==> src/rtl/bit_stream_serializer.sv <==
// ---------------------------------------------------------------------------
// bit_stream_serializer
//
// Parallel-to-serial source stage for the overlapping sequence detector.
// Accepts WIDTH-bit words over a valid/ready handshake and shifts them out
// one bit per rising edge of input_pulse. A one-entry holding buffer lets
// the next word queue behind the one being shifted. A word offered in the
// last-bit cycle with the buffer empty bypasses straight into the shifter.
// Either path keeps consecutive frames contiguous, so patterns that span a
// word boundary reach the detector intact.
//
// Optional feature macro: SER_PARITY_EN
//   defined   : each frame is WIDTH data bits followed by one even-parity
//               bit (XOR of the data bits); word_done marks the parity bit.
//   undefined : frames are WIDTH data bits; there is no PARITY state.
//
// Parameters
//   WIDTH      data bits per word (2..32)
//   MSB_FIRST  1 = bit WIDTH-1 leaves first, 0 = bit 0 leaves first
//
// Ports
//   input_pulse  in   clock, rising edge active
//   clear        in   asynchronous active-high reset
//   load_valid   in   producer offers load_data
//   load_data    in   word to serialize (held stable while stalled)
//   load_ready   out  holding buffer empty, a word can be accepted
//   ser_bit      out  serial bit (0 when ser_valid is low)
//   ser_valid    out  ser_bit carries a frame bit this cycle
//   busy         out  shifter active
//   word_done    out  final bit of a frame is being presented
// ---------------------------------------------------------------------------
module bit_stream_serializer #(
  parameter int unsigned WIDTH     = 8,
  parameter int unsigned MSB_FIRST = 1
) (
  input  logic             input_pulse,
  input  logic             clear,
  input  logic             load_valid,
  input  logic [WIDTH-1:0] load_data,
  output logic             load_ready,
  output logic             ser_bit,
  output logic             ser_valid,
  output logic             busy,
  output logic             word_done
);

  localparam int unsigned CNT_W    = $clog2(WIDTH);
  localparam logic [CNT_W-1:0] LAST_IDX = CNT_W'(WIDTH - 1);

`ifdef SER_PARITY_EN
  localparam bit HAS_PARITY = 1'b1;

  typedef enum logic [1:0] {
    ST_IDLE   = 2'd0,
    ST_SHIFT  = 2'd1,
    ST_PARITY = 2'd2
  } state_e;
`else
  localparam bit HAS_PARITY = 1'b0;

  typedef enum logic [1:0] {
    ST_IDLE  = 2'd0,
    ST_SHIFT = 2'd1
  } state_e;
`endif

  state_e           state_q, state_d;
  logic [WIDTH-1:0] shift_q, shift_d;
  logic [WIDTH-1:0] hold_q, hold_d;
  logic             hold_full_q, hold_full_d;
  logic [CNT_W-1:0] cnt_q, cnt_d;
  logic             ser_bit_q, ser_bit_d;
  logic             ser_valid_q;
  logic             busy_q;
  logic             word_done_q, word_done_d;

  logic             accept_c;
  logic             frame_end_c;
  logic             start_c;
  logic [WIDTH-1:0] start_word_c;

  // Data bit presented at frame position idx, honouring the bit order.
  function automatic logic pick_bit(input logic [WIDTH-1:0] word,
                                    input logic [CNT_W-1:0] idx);
    logic [CNT_W-1:0] pos;
    if (MSB_FIRST != 0) begin
      pos = LAST_IDX - idx;
    end else begin
      pos = idx;
    end
    return word[pos];
  endfunction

  // Next-state and next-output logic.
  always_comb begin
    state_d      = state_q;
    shift_d      = shift_q;
    hold_d       = hold_q;
    hold_full_d  = hold_full_q;
    cnt_d        = cnt_q;
    ser_bit_d    = 1'b0;
    word_done_d  = 1'b0;
    start_c      = 1'b0;
    start_word_c = load_data;

    accept_c = load_valid && !hold_full_q;

    // The cycle currently presenting the final bit of the frame.
`ifdef SER_PARITY_EN
    frame_end_c = (state_q == ST_PARITY);
`else
    frame_end_c = (state_q == ST_SHIFT) && (cnt_q == LAST_IDX);
`endif

    if (frame_end_c) begin
      // A held word wins; hold_full blocks acceptance in this cycle, so a
      // bypass and a drain never compete.
      if (hold_full_q) begin
        start_c      = 1'b1;
        start_word_c = hold_q;
        hold_full_d  = 1'b0;
      end else if (accept_c) begin
        start_c = 1'b1;
      end else begin
        state_d = ST_IDLE;
        cnt_d   = '0;
      end
    end else begin
      case (state_q)
        ST_IDLE: begin
          start_c = accept_c;
        end
        ST_SHIFT: begin
          if (accept_c) begin
            hold_d      = load_data;
            hold_full_d = 1'b1;
          end
`ifdef SER_PARITY_EN
          if (cnt_q == LAST_IDX) begin
            state_d     = ST_PARITY;
            ser_bit_d   = ^shift_q;
            word_done_d = 1'b1;
          end else
`endif
          begin
            cnt_d       = cnt_q + CNT_W'(1);
            ser_bit_d   = pick_bit(shift_q, cnt_d);
            word_done_d = !HAS_PARITY && (cnt_d == LAST_IDX);
          end
        end
        default: begin
          state_d = ST_IDLE;
          cnt_d   = '0;
        end
      endcase
    end

    // Load a word into the shifter and present its first bit next cycle.
    if (start_c) begin
      state_d     = ST_SHIFT;
      shift_d     = start_word_c;
      cnt_d       = '0;
      ser_bit_d   = pick_bit(start_word_c, CNT_W'(0));
      word_done_d = 1'b0;
    end
  end

  // State and output registers.
  always_ff @(posedge input_pulse or posedge clear) begin
    if (clear) begin
      state_q     <= ST_IDLE;
      shift_q     <= '0;
      hold_q      <= '0;
      hold_full_q <= 1'b0;
      cnt_q       <= '0;
      ser_bit_q   <= 1'b0;
      ser_valid_q <= 1'b0;
      busy_q      <= 1'b0;
      word_done_q <= 1'b0;
    end else begin
      state_q     <= state_d;
      shift_q     <= shift_d;
      hold_q      <= hold_d;
      hold_full_q <= hold_full_d;
      cnt_q       <= cnt_d;
      ser_bit_q   <= ser_bit_d;
      ser_valid_q <= (state_d != ST_IDLE);
      busy_q      <= (state_d != ST_IDLE);
      word_done_q <= word_done_d;
    end
  end

  assign load_ready = ~hold_full_q;
  assign ser_bit    = ser_bit_q;
  assign ser_valid  = ser_valid_q;
  assign busy       = busy_q;
  assign word_done  = word_done_q;

endmodule
==> config.mk <==
export PLATFORM = asap7
export DESIGN_NAME = bit_stream_serializer
export DESIGN_NICKNAME = d
export VERILOG_FILES = /design/src/rtl/bit_stream_serializer.sv
export SDC_FILE = /design/constraint.sdc
export NUM_CORES = 1
export LEC_CHECK = 0
export ABC_AREA = 1
export BUFFER_PORTS_ARGS = -buffer_cell BUFx2_ASAP7_75t_R
export CORE_MARGIN = 1
export CORE_UTILIZATION = 55
export CORNER = TC
export CTS_BUF_LIST = BUFx4_ASAP7_75t_R
export CTS_CLUSTER_DIAMETER = 25
export DETAILED_ROUTE_END_ITERATION = 8
export GPL_TIMING_DRIVEN = 1
export PLACE_DENSITY = 0.77
export SYNTH_ARGS = -nofsm -noshare
export SYNTH_HDL_FRONTEND = slang
export SYNTH_SLANG_ARGS = --single-unit
export TNS_END_PERCENT = 100
==> constraint.sdc <==
# times in ps, capacitances in fF
create_clock -name input_pulse -period 380 [get_ports input_pulse]
set_clock_uncertainty 20 [all_clocks]
set_input_delay 38 -clock input_pulse [delete_from_list [all_inputs] [get_ports input_pulse]]
set_output_delay 38 -clock input_pulse [all_outputs]
set_load 2 [all_outputs]
# After elaboration in Yosys (flattened, before gate mapping)
# Cells that the tools add are included.
# classes
n_addsub	2
n_lt_le_gt_ge	1
n_eq_ne	6
mux	27
bitwise_logic	2
n_reduce_logical	11
# ops
operator	count
8-bit 2-to-1 mux	2
1-bit 2-to-1 mux	14
3-bit 2-to-1 mux	4
2-bit 2-to-1 mux	5
3-bit equality test, second input constant	2
3-bit by 2-bit inequality test with 1-bit output, second input constant	2
3-bit one-hot mux with 2 select lines	1
3-bit AND reduction	2
2-bit nonzero test	3
3-bit by 4-bit less-than comparator with 1-bit output, second input constant	1
3-bit by 1-bit adder with 3-bit output, second input constant	1
1-bit binary-select mux with 3-bit select	1
3-bit inequality test, second input constant	1
3-bit subtractor, first input constant	1
2-bit by 1-bit equality test with 1-bit output, second input constant	1
1-bit logical AND	2
2-bit zero test	1
1-bit NOT	2
2-bit AND reduction	1
2-bit OR reduction	1
1-bit zero test	1
# word_totals
ff_bits	25
out_inout_bits	5
elab_cells	57

# Depth between registers and ports, before layout
# Gate-level depths: netlist of the first run.
# logic_depth
depth_word	7
mapped_depth	7
depth_no_buf	6

==> results of run 1 <==
==> critical path, cell delays in order (launching register included) <==
cell         delay (ps)
DFFASRHQNx1          97
NOR2x2               32
AO21x2               38
NOR2x2               45
NAND2x1              21
OAI21x1              11
==> timing repair <==
| item | CTS | global route |
|---|---|---|
| gates resized for setup | 0 | 0 |
| hold buffers | 9 | 0 |
| hold endpoints to repair | 9 | 0 |
==> final cells by class <==
type	count	share of cell area, %
clock buffer	3	1.288
clock inverter	1	0.2452
inverter	19	3.740
multi-input combinational	89	42.49
sequential	22	35.07
tap	44	5.395
tie	22	4.047
timing repair buffer	25	7.725
==> final timing paths <==
path	from	to	cells past startpoint	slack, ps
setup / recovery	cnt_q[1]	hold_q[5]	5	90
hold / removal	load_data[1]	hold_q[1]	4	2
setup reg to reg	cnt_q[1]	hold_q[5]	5	90
hold reg to reg	hold_q[7]	hold_q[7]	1	36
max in group asynchronous	clear	ser_bit	2	302
min in group asynchronous	clear	hold_q[3]	2	6
==> synth_stat cells (2+ instances only) <==
cell / count / area share (%)
AND2x2: 2 / 0.87
AND3x1: 2 / 0.87
AO21x1: 8 / 3.5
AO22x1: 2 / 1.3
AOI21x1: 8 / 4.6
BUFx3: 2 / 0.87
DFFASRHQNx1: 22 / 41
INVx1: 16 / 3.5
INVx2: 2 / 0.58
NAND2x1: 22 / 9.6
NAND2x2: 2 / 1.4
NAND3x1: 9 / 7.2
NOR2x1: 3 / 1.3
NOR2x2: 3 / 2.2
OAI21x1: 23 / 13
XOR2x2: 2 / 1.6
==> flip-flops by register name, summed over array words and instances, names as in the netlist <==
name,cells
ser_bit,1
cnt_q,3
shift_q,7
hold_full_q,1
state_q,1
word_done,1
hold_q,8
==> per-stage QoR <==
step,worst slack (ps),instance area [um2],hold WS [ps]
2_1_floorplan,112.9,21.07,22.25
3_3_place_gp,90.91,22.76,37.02
3_5_place_dp,89.54,22.76,37.45
4_1_cts,90.01,23.78,1.510
5_1_grt,79.81,23.78,1.606
6_report,89.59,23.78,2.272
==> where the power goes <==
group	internal, mW	switching (mW)
Combinational	0.0726	0.122
Clock	0.0151	0.0208
Sequential	0.117	0.0389
==> placed cells by master (no fill, tap or decap), drive strengths merged <==
master / n
NOR2: 6
XOR2: 2
DFFASRHQN: 22
AND3: 2
BUF: 28
OAI21: 23
INV: 20
AO22: 2
NAND3: 9
AO21: 9
NOR3: 1
AOI21: 8
OA21: 1
AND2: 2
NAND2: 24
TIEHI: 22
==> cells by family after synthesis <==
group / count (synthesis) / share of synthesized area, %
buffers and inverters: 25 / 8.249
and+or+nand+nor: 44 / 24.82
other: 1 / 0.2171
DFF: 22 / 41.39
xor gates and xnor gates: 2 / 1.592
AOI/OAI and AO/OA: 43 / 23.73
==> layer usage <==
metal / up-vias / wire length [um] / global-route usage (%)
M5: 0 / 11 / 2.512
M3: 49 / 147 / 12.29
M2: 696 / 107 / 12.80
M7: - / 0 / 0
M4: 11 / 21 / 2.014
M1: 506 / - / -
M6: 0 / 0 / 0
==> summary.txt, run 1 <==
Status
  • Status: complete, no violations

STA
  • RSZ-0062 raised after global routing: false
  • Max_slew headroom: 42.60%
  • Ratio of final minimum period to clock period: 76.42%
  • Final setup TNS: 0 ps
  • Hold violation total from the final report: 0
  • F_max: 3443 MHz
  • Final setup vio count: 0
  • Actual slew at the worst max-slew pin: 183.7 ps
  • Pins over their slew limit: 0
  • Final min period: 290.4 ps

Cells and area
  • Multi-input logic area: about 10 um2
  • Post-layout util: 66.79%
  • N_diodes: 0
  • Post-layout nets: 193
  • Fillcell total: roughly 200
  • FF/Latch Area: approximately 8.3 um2
  • Synth-to-Final Area Change: 18.01%
  • Final cell count without fillers: between 200 and 250
  • Share of layout cells above drive strength 1: 24.31%

Placement
  • Final GP Congestion: 0.4795
  • Dpl cells: 212
  • Post-DP HPWL: 227.2 um
  • IO buf count: 15

Setup path
  • Crit Path Class: reg -> reg
  • Crit path max fanout: 16
  • Worst EP arrival: 305 ps
  • Worst setup EP type: flop
  • CP startpoint kind: flop
  • Required time worst endpoint: roughly 390 ps

Logic synthesis
  • Post-Syn Area per Cell: 0.1471 um2
  • Cell Area, Synth: 20.15 um2
  • Sequential area share after synthesis: 41.39%
  • FFs w/ async S/R, synth: 100.0%
  • Main flop type after synthesis: DFFASRHQNx1
  • Mapped Cells: 137
  • Post-synth cell types: 25
  • Synth warn: 1
  • Post-synthesis register bit count: 22

Floorplan
  • Width of the die: 8.052 um
  • Total I/O pin count: 16
  • DIE AREA: 64.83 um2
  • Core box area: 35.60 um2
  • # rows: 22
  • Initial core utilization: 56.59%
  • Die height: just over 8 um

Global routing
  • Largest net degree at the start of global routing: 23
  • Gr ovfl total: 0
  • First-pass GRT wire length: between 500 and 600 um
  • Gr usage total: 6.041%
  • Vias in the first global route: 1,175

Clock tree
  • Worst-skew pair later-pin latency: 53 ps
  • CTS tree: done
  • CTS Root Cell: BUFx4
  • H-tree levels: 1
  • Clock sink total: 22
  • CTS Buffer Depth: 2
  • Post-CTS Setup Inserts: 0
  • Cts bufs inserted: 3
  • CTS clk-pin slew, worst paths: 24 ps

Route
  • Final WL: 287 um
  • Remaining DRCs: 0
  • Starting DRT DRC Count: 19
  • 1st-pass router iterations: 2
  • Total number of vias: 1,262
  • Vias per std cell: about 5.6
  • Post-DRT Antenna Nets: 0
  • Routed WL per cell: roughly 1.3 um

Power
  • Worst vdd ir: 0.005344 V
  • PwrDens: between 15,000 and 20,000 nW/um2
  • Total Power: 386.7 uW
  • Leakage: 14.03 nW

Worst hold path
  • Hold Crit Class: in -> reg

Job
  • Max-cap violations: 0
(Power assumes the default switching activity.)
==> run 2, diff against run 1 <==
==> constraint.sdc (replaced) <==
# times in ps, capacitances in fF
create_clock -name input_pulse -period 280 [get_ports input_pulse]
set_clock_uncertainty 20 [all_clocks]
set_input_delay 28 -clock input_pulse [delete_from_list [all_inputs] [get_ports input_pulse]]
set_output_delay 28 -clock input_pulse [all_outputs]
set_load 2 [all_outputs]
==> summary.txt, run 2 (same netlist as run 1, synthesis figures left out) <==
Setup path
  • Required time worst endpoint: 294 ps
  • Worst setup EP type: flop
  • Crit Path Class: reg -> reg
  • Reg-to-reg critical path startpoint: state_q[0]
  • Reg2reg path depth: 4
  • R2R Path End: hold_q[4]
  • Worst reg-to-reg setup slack: about 25 ps
  • Worst EP arrival: roughly 270 ps
  • Crit path max fanout: 16
  • CP startpoint kind: flop

Route
  • Post-DRT Antenna Nets: 0
  • Routed WL per cell: 1.326 um
  • Vias per std cell: between 5 and 6
  • Total number of vias: 1,315
  • Remaining DRCs: 0
  • Final WL: 317 um
  • Starting DRT DRC Count: 10
  • 1st-pass router iterations: 2

Floorplan
  • DIE AREA: 64.83 um2
  • Total I/O pin count: 16
  • Core box area: 35.60 um2
  • Die height: 8.052 um
  • Initial core utilization: 56.59%
  • Width of the die: 8.052 um
  • # rows: 22

Power
  • PwrDens: 21,750 nW/um2
  • Leakage: 15.42 nW
  • Worst vdd ir: between 0.006 and 0.007 V

Clock tree
  • Worst-skew pair later-pin latency: 52 ps
  • Post-CTS Resized: 0
  • CTS Buffer Depth: 2
  • Cts bufs inserted: 3
  • CTS clk-pin slew, worst paths: 23 ps
  • CTS Root Cell: BUFx4
  • Clock sink total: 22
  • H-tree levels: 1
  • CTS tree: done

Cells and area
  • Post-layout nets: 208
  • Most frequent cells in the layout: BUFx2, OAI21x1, NAND2x1, DFFASRHQNx1, TIEHIx1
  • Commonest non-fill, non-tap cell in the layout: BUFx2
  • Largest regs: hold_q (8), shift_q (7), cnt_q (3)
  • Largest Register: hold_q
  • Post-layout util: roughly 70%
  • Share of layout cells above drive strength 1: between 20% and 30%
  • Largest register FFs: 8
  • N_diodes: 0
  • Synth-to-Final Area Change: 23.80%

STA
  • Final setup vio count: 0
  • Actual slew at the worst max-slew pin: ~180 ps
  • Max_slew headroom: a little over two fifths
  • F_max: 3915 MHz
  • Hold violation total from the final report: 0
  • Final min period: 255.4 ps
  • Final setup TNS: 0 ps
  • RSZ-0062 raised after global routing: false
  • Ratio of final minimum period to clock period: 91.22%
  • Pins over their slew limit: 0
  • Final hold slack: 9.162 ps

Job
  • Max-cap violations: 0

Worst hold path
  • Worst hold start: load_data[5]
  • Worst Hold Depth: 5
  • Hold Crit Endpoint: shift_q[5]
  • Hold Crit Class: in -> reg

Global routing
  • Vias in the first global route: about 1,400
  • Gr usage total: 6.630%
  • First-pass GRT wire length: 556 um
  • Largest net degree at the start of global routing: 23
  • Gr ovfl total: 0

Placement
  • Final GP Congestion: 0.4788
  • IO buf count: 15
  • Post-DP HPWL: 245.7 um

Status
  • Status: complete, no violations
[run 2: cell types whose count changed in the layout (fill, tap and decap cells not counted), sizes merged]
cell	before	now
BUF	28	43
INV	20	19
[run 2: power by group]
part	internal (mW)	total (mW)	switching, mW
logic	0.114	0.296	0.182
clock network	0.0196	0.0465	0.0269
registers	0.159	0.200	0.0415
total	0.292	0.543	0.251
[run 2: worst max-delay path: stages, from the launching register on]
cell and delay [ps]:
DFFASRHQNx1 90, AO21x2 43, NOR2x2 46, NAND2x1 22, OAI21x1 12
[run 2: routing by layer]
| metal | wire length [um] | vias to the layer above | track usage (%) |
|---|---|---|---|
| M1 | - | 535 | - |
| M2 | 105 | 721 | 11.85 |
| M3 | 180 | 48 | 15.93 |
| M4 | 20 | 11 | 1.888 |
| M5 | 10 | 0 | 2.247 |
| M6 | 0 | 0 | 0 |
| M7 | 0 | - | 0 |
[run 2: cell type report]
cell class | count | area [um2]
Tie cell | 22 | 0.9623
Fill cell | 196 | 10.66
Multi-Input combinational cell | 89 | 10.10
Clock buffer | 3 | 0.3062
Sequential cell | 22 | 8.340
Inverter | 19 | 0.8894
Timing Repair Buffer | 40 | 3.062
Tap cell | 44 | 1.283
[run 2: metrics by stage]
step                      cell area [um2]  std cells  worst slack, ps  total power, mW
after detailed placement            23.26        217            23.89           0.4957
after global routing                24.95        239            16.86           0.5648
after CTS                           24.95        239            25.20           0.5453
after floorplan                     21.07        158            12.94           0.4617
after global placement              23.26        217            26.51           0.4902
final                               24.95        239            24.58           0.5426
[run 2: how the worst max path moves through the flow]
stage,startpoint,to,cells after the start
2_1_floorplan,cnt_q[0],hold_q[0],6
3_3_place_gp,state_q[0],hold_q[4],4
3_5_place_dp,state_q[0],hold_q[5],4
4_1_cts,state_q[0],hold_q[4],4
5_1_grt,state_q[0],hold_q[4],4
6_report,state_q[0],hold_q[4],4
[run 2: timing repair]
action,in CTS,in global routing
setup buffers,0,0
hold endpoints to repair,26,0
hold buffers,19,0
==> run 3, diff against run 2 <==
--- a/config.mk
+++ b/config.mk
@@ -5,7 +5,6 @@
 export SDC_FILE = /design/constraint.sdc
 export NUM_CORES = 1
 export LEC_CHECK = 0
-export ABC_AREA = 1
 export BUFFER_PORTS_ARGS = -buffer_cell BUFx2_ASAP7_75t_R
 export CORE_MARGIN = 1
 export CORE_UTILIZATION = 55
@@ -15,6 +14,7 @@
 export DETAILED_ROUTE_END_ITERATION = 8
 export GPL_TIMING_DRIVEN = 1
 export PLACE_DENSITY = 0.77
+export SLEW_MARGIN = 10
 export SYNTH_ARGS = -nofsm -noshare
 export SYNTH_HDL_FRONTEND = slang
 export SYNTH_SLANG_ARGS = --single-unit
==> summary.txt, run 3 <==
Power
  • Leakage: between 10 and 15 nW
  • PwrDens: about 24,000 nW/um2
  • Worst vdd ir: 0.01390 V

Setup path
  • Worst EP arrival: 286 ps
  • Reg2reg path depth: 4
  • Reg-to-reg critical path startpoint: cnt_q[1]
  • CP startpoint kind: flop
  • Crit path max fanout: 10
  • Worst reg-to-reg setup slack: 10 ps
  • R2R Path End: ser_bit
  • Crit Path Class: reg -> reg
  • Required time worst endpoint: roughly 300 ps
  • Worst setup EP type: flop

Job
  • Max-cap violations: 0

Route
  • Vias per std cell: 5.602
  • Remaining DRCs: 0
  • Starting DRT DRC Count: 17
  • Routed WL per cell: between 1 and 1.5 um
  • Post-DRT Antenna Nets: 0
  • Final WL: 294 um
  • 1st-pass router iterations: 2
  • Total number of vias: 1,238

Worst hold path
  • Hold Crit Endpoint: hold_full_q
  • Hold Crit Class: in -> reg
  • Worst Hold Depth: 4
  • Worst hold start: load_valid

Logic synthesis
  • FFs w/ async S/R, synth: 100.0%
  • Sequential area share after synthesis: 47.35%
  • Synth warn: 1
  • Mapped Cells: 122
  • Cell Area, Synth: 17.61 um2
  • Post-synth cell types: 25
  • Biggest area consumer among synthesized cells: DFFASRHQNx1
  • Post-synth top area share: 47.35%
  • Main flop type after synthesis: DFFASRHQNx1
  • Commonest cells in the synthesized netlist: DFFASRHQNx1, NAND2x1, OA21x2
  • Synth top area cells: DFFASRHQNx1, NAND2x1, OA21x2, AO21x1, NOR2x1
  • Most common cell in the netlist: DFFASRHQNx1
  • Post-synthesis register bit count: 22
  • Post-Syn Area per Cell: approximately 0.14 um2

Cells and area
  • Share of layout cells above drive strength 1: a little over 40%
  • Largest register FFs: 8
  • Commonest non-fill, non-tap cell in the layout: BUFx2
  • Final instance area: between 20 and 25 um2
  • Largest regs: hold_q (8), shift_q (7), cnt_q (3)
  • Final cell count without fillers: 221
  • Fillcell total: 174
  • Largest Register: hold_q
  • Synth-to-Final Area Change: 25.83%
  • Post-layout nets: 193
  • N_diodes: 0
  • Most frequent cells in the layout: BUFx2, DFFASRHQNx1, TIEHIx1

STA
  • Final min period: roughly 270 ps
  • Hold violation total from the final report: 0
  • Ratio of final minimum period to clock period: between 90% and 100%
  • Setup ws final: 10.15 ps
  • F_max: 3706 MHz
  • RSZ-0062 raised after global routing: false
  • Actual slew at the worst max-slew pin: between 150 and 200 ps
  • Max_slew headroom: 44.06%
  • Pins over their slew limit: 0
  • Final setup vio count: 0
  • Final hold slack: 6.227 ps
  • Final setup TNS: 0 ps

Clock tree
  • CTS Buffer Depth: 2
  • Clock sink total: 22
  • CTS Root Cell: BUFx4
  • Worst-skew pair later-pin latency: 53 ps
  • H-tree levels: 1
  • CTS clk-pin slew, worst paths: 24 ps
  • Post-CTS Resized: 0
  • CTS tree: done
  • Cts bufs inserted: 3

Global routing
  • Gr ovfl total: 0
  • Vias in the first global route: 1,168
  • First-pass GRT wire length: 503 um
  • Gr usage total: under 10%
  • Largest net degree at the start of global routing: 23

Placement
  • IO buf count: 15
  • Placed instance area: 20.05 um2
  • Dpl cells: 194
  • Final GP Congestion: ~0.5
  • Pre-CTS setup slack: 5.769 ps
  • Post-DP HPWL: roughly 200 um

Floorplan
  • Total I/O pin count: 16
  • Die height: between 7 and 8 um
  • Core box area: 30.33 um2
  • # rows: 20
  • DIE AREA: 58.65 um2
  • Width of the die: 7.658 um
  • Initial core utilization: 58.08%

Status
  • Status: complete, no violations
run 3: changes by cell type in the layout (fill, tap and decap cells not counted), sizes merged, moves of 7 or more:
cell | previous run | this run
OAI21 | 23 | 2
AOI21 | 8 | 0
NAND3 | 9 | 0
OA21 | 1 | 15
INV | 19 | 12
run 3: layer usage:
layer / vias up / track usage (%) / routed length [um]
M1: 491 / - / -
M2: 685 / 14.50 / 110
M3: 50 / 13.40 / 154
M4: 12 / 1.908 / 20
M5: 0 / 2.092 / 9
M6: 0 / 0 / 0
M7: - / 0 / 0
run 3: worst max-delay path by stage:
stage | start | to | cells after the start
after floorplan | cnt_q[1] | shift_q[3] | 6
after global placement | cnt_q[2] | ser_bit | 4
after global routing | cnt_q[2] | ser_bit | 4
after CTS | cnt_q[2] | ser_bit | 4
after detailed placement | cnt_q[2] | ser_bit | 4
final | cnt_q[1] | ser_bit | 4
run 3: cells by family after synthesis:
group                  share of synthesized area [%]
other                                         0.2483
buffers and inverters                          10.35
AND/OR/NAND/NOR                                21.44
flip-flops                                     47.35
AO/OA/AOI/OAI                                  20.61
run 3: worst max-delay path, cell delays in order (launching register included):
cell and delay [ps]:
DFFASRHQNx1 84, OR3x1 45, AO22x2 45, INVx1 27, AO32x1 31
run 3: where the power goes:
group | switching (mW) | total (mW) | leakage [nW] | internal [mW]
Combinational | 0.122 | 0.273 | 10.5 | 0.151
Sequential | 0.0395 | 0.204 | 4.06 | 0.165
Clock | 0.0285 | 0.0490 | 0.409 | 0.0204
run 3: through the flow:
stage,power (mW),utilization (%)
after floorplan,0.4446,-
after global placement,0.4544,66.11
after detailed placement,0.4576,66.11
after CTS,0.5099,71.63
after global routing,0.5449,73.08
final,0.5264,73.08
run 3: repair_timing:
action / in CTS / in global routing
hold buffers: 18 / 0
setup buffers: 0 / 5
hold endpoints to repair: 41 / 0
setup endpoints to repair: 0 / 7
run 3: cell type report:
| cell class | count | area [um2] | area share [%] |
|---|---|---|---|
| Sequential cell | 22 | 8.340 | 37.63 |
| Multi-Input combinational cell | 78 | 7.407 | 33.42 |
| Timing Repair Buffer | 44 | 3.426 | 15.46 |
| Tap cell | 40 | 1.166 | 5.263 |
| Tie cell | 22 | 0.9623 | 4.342 |
| Inverter | 11 | 0.4957 | 2.237 |
| Clock buffer | 3 | 0.3062 | 1.382 |
| Clock inverter | 1 | 0.05832 | 0.2632 |
